### config.mk
export PLATFORM = ihp-sg13g2
export DESIGN_NAME = decode_stage_pipe
export DESIGN_NICKNAME = d
export VERILOG_FILES = /design/src/rtl/decode_stage_pipe.sv
export SDC_FILE = /design/constraint.sdc
export NUM_CORES = 2
export LEC_CHECK = 0
export ABC_CLOCK_PERIOD_IN_PS = 45700
export BUFFER_PORTS_ARGS = -buffer_cell sg13g2_buf_1
export CAP_MARGIN = 20
export CORE_AREA = 18 18 563 566
export CTS_CLUSTER_SIZE = 4
export DETAILED_ROUTE_END_ITERATION = 6
export DIE_AREA = 0 0 581 584
export GPL_ROUTABILITY_DRIVEN = 0
export HOLD_SLACK_MARGIN = 0.06
export PLACE_DENSITY_LB_ADDON = 0.05
export SLEW_MARGIN = 20
export SYNTH_ARGS = -nofsm -noshare
export SYNTH_HDL_FRONTEND = slang
export SYNTH_SLANG_ARGS = --single-unit
### constraint.sdc
create_clock -name clk -period 45.7 [get_ports clk]
set_clock_uncertainty 0.15 [all_clocks]
set_input_delay 2.285 -clock clk [delete_from_list [all_inputs] [get_ports clk]]
set_output_delay 2.285 -clock clk [all_outputs]
set_load 0.05 [all_outputs]
### src/rtl/decode_stage_pipe.sv
// RV32I/RV32E decode stage: IF/ID and ID/EX registers, register file, immediates, load-use stall.
// Optional macro WB_BYPASS_EN: same-cycle writeback write-through instead of a one-cycle stall.
module decode_stage_pipe #(
  parameter int XLEN      = 32,
  parameter int REG_COUNT = 32,
  parameter int PC_WIDTH  = 32,
  localparam int RA       = $clog2(REG_COUNT)
) (
  input  logic                clk,
  input  logic                rst,
  input  logic                if_valid,
  input  logic [31:0]         if_instr,
  input  logic [PC_WIDTH-1:0] if_pc,
  output logic                id_ready,
  input  logic                ex_stall,
  input  logic                flush,
  input  logic                wb_we,
  input  logic [RA-1:0]       wb_rd,
  input  logic [XLEN-1:0]     wb_data,
  output logic                ex_valid,
  output logic [PC_WIDTH-1:0] ex_pc,
  output logic [XLEN-1:0]     ex_rs1_data,
  output logic [XLEN-1:0]     ex_rs2_data,
  output logic [RA-1:0]       ex_rs1,
  output logic [RA-1:0]       ex_rs2,
  output logic [RA-1:0]       ex_rd,
  output logic [XLEN-1:0]     ex_imm,
  output logic [6:0]          ex_opcode,
  output logic [2:0]          ex_funct3,
  output logic                ex_funct7b5
);

  localparam logic [6:0] OPC_LOAD   = 7'b0000011;
  localparam logic [6:0] OPC_OP_IMM = 7'b0010011;
  localparam logic [6:0] OPC_AUIPC  = 7'b0010111;
  localparam logic [6:0] OPC_STORE  = 7'b0100011;
  localparam logic [6:0] OPC_OP     = 7'b0110011;
  localparam logic [6:0] OPC_LUI    = 7'b0110111;
  localparam logic [6:0] OPC_BRANCH = 7'b1100011;
  localparam logic [6:0] OPC_JALR   = 7'b1100111;
  localparam logic [6:0] OPC_JAL    = 7'b1101111;

  logic                r_id_valid;
  logic [31:0]         r_id_instr;
  logic [PC_WIDTH-1:0] r_id_pc;

  logic                r_ex_valid;
  logic [PC_WIDTH-1:0] r_ex_pc;
  logic [XLEN-1:0]     r_ex_rs1_data;
  logic [XLEN-1:0]     r_ex_rs2_data;
  logic [RA-1:0]       r_ex_rs1;
  logic [RA-1:0]       r_ex_rs2;
  logic [RA-1:0]       r_ex_rd;
  logic [XLEN-1:0]     r_ex_imm;
  logic [6:0]          r_ex_opcode;
  logic [2:0]          r_ex_funct3;
  logic                r_ex_funct7b5;

  logic [XLEN-1:0]     r_rf [REG_COUNT];

  logic [6:0]          w_opcode;
  logic [RA-1:0]       w_rs1;
  logic [RA-1:0]       w_rs2;
  logic [RA-1:0]       w_rd;
  logic [XLEN-1:0]     w_imm;
  logic [XLEN-1:0]     w_rs1_data;
  logic [XLEN-1:0]     w_rs2_data;
  logic                w_use_rs1;
  logic                w_use_rs2;
  logic                w_hz;
  logic                w_wb_hz;
  logic                w_id_ready;

  assign w_opcode = r_id_instr[6:0];
  assign w_rs1    = r_id_instr[15 +: RA];
  assign w_rs2    = r_id_instr[20 +: RA];
  assign w_rd     = r_id_instr[7 +: RA];

  always_comb begin
    w_imm = '0;
    case (w_opcode)
      OPC_LOAD, OPC_OP_IMM, OPC_JALR:
        w_imm = {{(XLEN-12){r_id_instr[31]}}, r_id_instr[31:20]};
      OPC_STORE:
        w_imm = {{(XLEN-12){r_id_instr[31]}}, r_id_instr[31:25], r_id_instr[11:7]};
      OPC_BRANCH:
        w_imm = {{(XLEN-12){r_id_instr[31]}}, r_id_instr[7], r_id_instr[30:25],
                 r_id_instr[11:8], 1'b0};
      OPC_LUI, OPC_AUIPC:
        w_imm = {{(XLEN-31){r_id_instr[31]}}, r_id_instr[30:12], 12'b0};
      OPC_JAL:
        w_imm = {{(XLEN-20){r_id_instr[31]}}, r_id_instr[19:12], r_id_instr[20],
                 r_id_instr[30:21], 1'b0};
      default:
        w_imm = '0;
    endcase
  end

  assign w_use_rs1 = !((w_opcode == OPC_LUI) || (w_opcode == OPC_AUIPC) || (w_opcode == OPC_JAL));
  assign w_use_rs2 = (w_opcode == OPC_OP) || (w_opcode == OPC_STORE) || (w_opcode == OPC_BRANCH);

  // Only a load in EX is too late to forward; everything else is resolved by execute.
  assign w_hz = r_id_valid && r_ex_valid && (r_ex_opcode == OPC_LOAD) && (r_ex_rd != '0) &&
                ((w_use_rs1 && (w_rs1 == r_ex_rd)) || (w_use_rs2 && (w_rs2 == r_ex_rd)));

`ifdef WB_BYPASS_EN
  assign w_rs1_data = (w_rs1 == '0) ? '0 : ((wb_we && (wb_rd == w_rs1)) ? wb_data : r_rf[w_rs1]);
  assign w_rs2_data = (w_rs2 == '0) ? '0 : ((wb_we && (wb_rd == w_rs2)) ? wb_data : r_rf[w_rs2]);
  assign w_wb_hz    = 1'b0;
`else
  assign w_rs1_data = (w_rs1 == '0) ? '0 : r_rf[w_rs1];
  assign w_rs2_data = (w_rs2 == '0) ? '0 : r_rf[w_rs2];
  // Hold decode one cycle so the operand is read after the write has landed.
  assign w_wb_hz    = r_id_valid && wb_we && (wb_rd != '0) &&
                      ((w_use_rs1 && (w_rs1 == wb_rd)) || (w_use_rs2 && (w_rs2 == wb_rd)));
`endif

  assign w_id_ready = !ex_stall && !w_hz && !w_wb_hz;

  always_ff @(posedge clk or posedge rst) begin
    if (rst) begin
      for (int k = 0; k < REG_COUNT; k++) begin
        r_rf[k] <= '0;
      end
    end else if (wb_we && (wb_rd != '0)) begin
      r_rf[wb_rd] <= wb_data;
    end
  end

  always_ff @(posedge clk or posedge rst) begin
    if (rst) begin
      r_id_valid <= 1'b0;
      r_id_instr <= '0;
      r_id_pc    <= '0;
    end else if (flush) begin
      r_id_valid <= 1'b0;
    end else if (w_id_ready) begin
      r_id_valid <= if_valid;
      r_id_instr <= if_instr;
      r_id_pc    <= if_pc;
    end
  end

  always_ff @(posedge clk or posedge rst) begin
    if (rst) begin
      r_ex_valid    <= 1'b0;
      r_ex_pc       <= '0;
      r_ex_rs1_data <= '0;
      r_ex_rs2_data <= '0;
      r_ex_rs1      <= '0;
      r_ex_rs2      <= '0;
      r_ex_rd       <= '0;
      r_ex_imm      <= '0;
      r_ex_opcode   <= '0;
      r_ex_funct3   <= '0;
      r_ex_funct7b5 <= 1'b0;
    end else if (flush) begin
      r_ex_valid <= 1'b0;
    end else if (!ex_stall) begin
      if (w_hz || w_wb_hz) begin
        r_ex_valid <= 1'b0;
      end else begin
        r_ex_valid    <= r_id_valid;
        r_ex_pc       <= r_id_pc;
        r_ex_rs1_data <= w_rs1_data;
        r_ex_rs2_data <= w_rs2_data;
        r_ex_rs1      <= w_rs1;
        r_ex_rs2      <= w_rs2;
        r_ex_rd       <= w_rd;
        r_ex_imm      <= w_imm;
        r_ex_opcode   <= w_opcode;
        r_ex_funct3   <= r_id_instr[14:12];
        r_ex_funct7b5 <= r_id_instr[30];
      end
    end
  end

  assign id_ready    = w_id_ready;
  assign ex_valid    = r_ex_valid;
  assign ex_pc       = r_ex_pc;
  assign ex_rs1_data = r_ex_rs1_data;
  assign ex_rs2_data = r_ex_rs2_data;
  assign ex_rs1      = r_ex_rs1;
  assign ex_rs2      = r_ex_rs2;
  assign ex_rd       = r_ex_rd;
  assign ex_imm      = r_ex_imm;
  assign ex_opcode   = r_ex_opcode;
  assign ex_funct3   = r_ex_funct3;
  assign ex_funct7b5 = r_ex_funct7b5;

endmodule

==> results.toml <==
[status]
status = "finished, violations left"
violations = "max-fanout violations"

[run]
drv_cap = 0

[drt]
routed_wl_um = 316000
wl_per_cell_um = 58.1
drcViolationCount = 0
drtIter0Drc = 2161
vias_per_cell = 7.63
dr.pass1.iters = 6
drtAntennaViolNets = 0
vias = 41420

[sta]
fin_crit_ps = 5910
fmax_ghz = 0.169
rsz0062_at_grt = "false"
max_slew_margin_pct = 28.5
finalSetupTns_ps = 0
slew_violations = 0
max_slew.worst_pin.slew_ps = 1790
hold_violations = 0
final-setup-viol-count = 0
finalCritPeriodShare_pct = 12.9
drv_fanout = 1

[worst_setup_path]
crit_path_max_fanout = 8
worstSetupPathType = "input port to output port"
worstSetupEndpointType = "output port"
r2r-start = "r_id_instr[17]$_DFFE_PP0P_"
cp.arrival_ps = 3480
startpoint_type = "input port"
critPathLaunch = "wb_rd[0]"
worstPathRequired_ps = 43270

[logic_synthesis]
yosys_warnings = 1
syn_nets = 4621
synth_compound_area_share_pct = 3.52
synthFlopType = "dfrbpq_1"
synth.avg_cell_area_um2 = 25.5
ys_ff_latch = 1212
ys_types = 37
synth_comb_area_leader = "multiplexers"
synthMuxAreaShare_pct = 35.2
syn_inst = 4514
synth_simple_gate_area_share_pct = 4.30
synthXorXnorAreaFrac_pct = 0.252
ys_seq_area_share_pct = 51.6
netlist_area_um2 = 115000

[grt]
grt_pass1_wl_um = 436000
grt_pass1_vias = 45154
gr-total-overflow = 0
grt_usage_pct = 11.7
antenna_found_initial = 6
grt_max_degree = 17

[final_layout]
drive_above_1_share_pct = 7.53
stdcell_count = 5432
area_growth_pct = 17.5
num-nets-final = 5521

[placed_design]
dp_hpwl_um = 232000
place_inst = 5028
portBuffers = 262

[power_and_ir_drop]
power_leakage_nw = 11300
p_per_area_nw_per_um2 = 31.1
ir_drop_uv = 410

[clock_network]
postCtsSetupBuffers = 0
root_buffer = "buf_16"
clkLatencyLatePin_ps = 450
path_clk_slew_ps = 20
h-tree-depth = 6
cts_tree = "done"
clock_path_buffers = 4
numCtsBuffers = 384
post_cts_resized = 0
clock-sinks = 1212
ctsHoldBuffers = 0

[hold_path]
hold_class = "register to register"
worstHoldStart = "r_id_pc[28]$_DFFE_PP0P_"

[floorplan]
initial_core_util_pct = 38.9
dieArea_um2 = 339000
die_height_um = 584
tapCellCount = 0
fp.dieW_um = 581
coreArea_um2 = 296000
rows = 144
io_pins = 263
-- where the power goes --
part           switching (W)  total, W  internal (W)
logic               0.000309  0.000633      0.000323
clock network       0.000469   0.00175       0.00127
registers           0.000108   0.00182       0.00171
total               0.000886   0.00421       0.00331
-- state kept, by name (all words and copies together) (netlist names) --
signal	count
ex_funct3	3
ex_funct7b5	1
ex_imm	32
ex_opcode	7
ex_pc	32
ex_rd	5
ex_rs1	5
ex_rs1_data	32
ex_rs2	5
ex_rs2_data	32
ex_valid	1
r_id_instr	32
r_id_pc	32
r_id_valid	1
r_rf	992
-- per-stage QoR --
stage | total power (W) | area (um2) | setup WS, ps | util [%] | hold WS, ps
3_5_place_dp | 0.00246 | 117000 | 39790 | 39.5 | 155
4_1_cts | 0.00420 | 135000 | 39790 | 45.7 | 162
5_1_grt | 0.00431 | 135000 | 39710 | 45.7 | 169
2_1_floorplan | 0.00240 | 115000 | 22780 | - | 149
3_3_place_gp | 0.00246 | 117000 | 39780 | 39.5 | 153
6_report | 0.00421 | 135000 | 39790 | 45.7 | 156
-- kinds of logic (layout without fill, tap and decap cells) --
logic type | Yosys count | in the layout
xor+xnor | 20 | 20
flops | 1212 | 1212
mux | 1780 | 1780
other cells | 0 | 3
buf+inv | 572 | 1487
simple gates | 572 | 572
compound gates | 358 | 358
-- cells in the final DEF (no fill, tap or decap), drive strengths merged, types with 39 or more instances in the layout --
| master | count |
|---|---|
| nor2b | 41 |
| o21ai | 75 |
| nand3 | 82 |
| or2 | 39 |
| buf | 1463 |
| a22oi | 125 |
| nand2b | 103 |
| nor2 | 78 |
| mux2 | 1365 |
| dfrbpq | 1212 |
| a221oi | 78 |
| a21o | 42 |
| nand2 | 136 |
| mux4 | 415 |
-- worst paths after layout --
check | to | slack [ps] | depth (start not counted)
max | id_ready | 39790 | 8
min | ex_pc[28]$_DFFE_PP0P_ | 160 | 1
min reg2reg | ex_pc[28]$_DFFE_PP0P_ | 160 | 1
min in group asynchronous | r_rf[791]$_DFFE_PP0P_ | 2150 | 2
max reg2reg | ex_rs1_data[16]$_DFFE_PP0P_ | 41450 | 16
max in group asynchronous | ex_rs1[1]$_DFFE_PP0P_ | 40920 | 12
-- synth_stat cells, drive strengths merged, types with 42 or more instances --
master | count | area, um2
mux4 | 415 | 15800
nand3 | 82 | 744
nand2b | 103 | 934
o21ai | 75 | 680
mux2 | 1365 | 24800
nor2 | 78 | 573
a21o | 42 | 535
dfrbpq | 1212 | 59400
nand2 | 136 | 987
buf | 548 | 5780
a221oi | 78 | 1130
a22oi | 125 | 1360
-- cell type report --
cell class              count  area (um2)
multi-input cells        2730       49900
flip-flops and latches   1212       59400
diodes                      3        16.3
repair buffers           1062        7710
clock buffers             401       18200
inverters                  24         131
fillers                 16025      161000
-- per-layer routing --
layer	vias to the layer above	part of all wire [%]	GRT usage (%)	routed length, um
Metal5	-	0.029	0.0218	92
Metal4	10	1.4	0.117	4420
Metal3	510	49	21.1	156000
Metal2	20746	49	25.9	155000
Metal1	20154	-	-	-
-- worst max-delay path: stages --
cell and delay [ps]:
buf_1 130, buf_1 190, nor3_1 80, and2_1 110, or4_1 220, a21o_2 140
and3_1 110, buf_1 200
No activity file was read; power rests on OpenSTA's default activity.
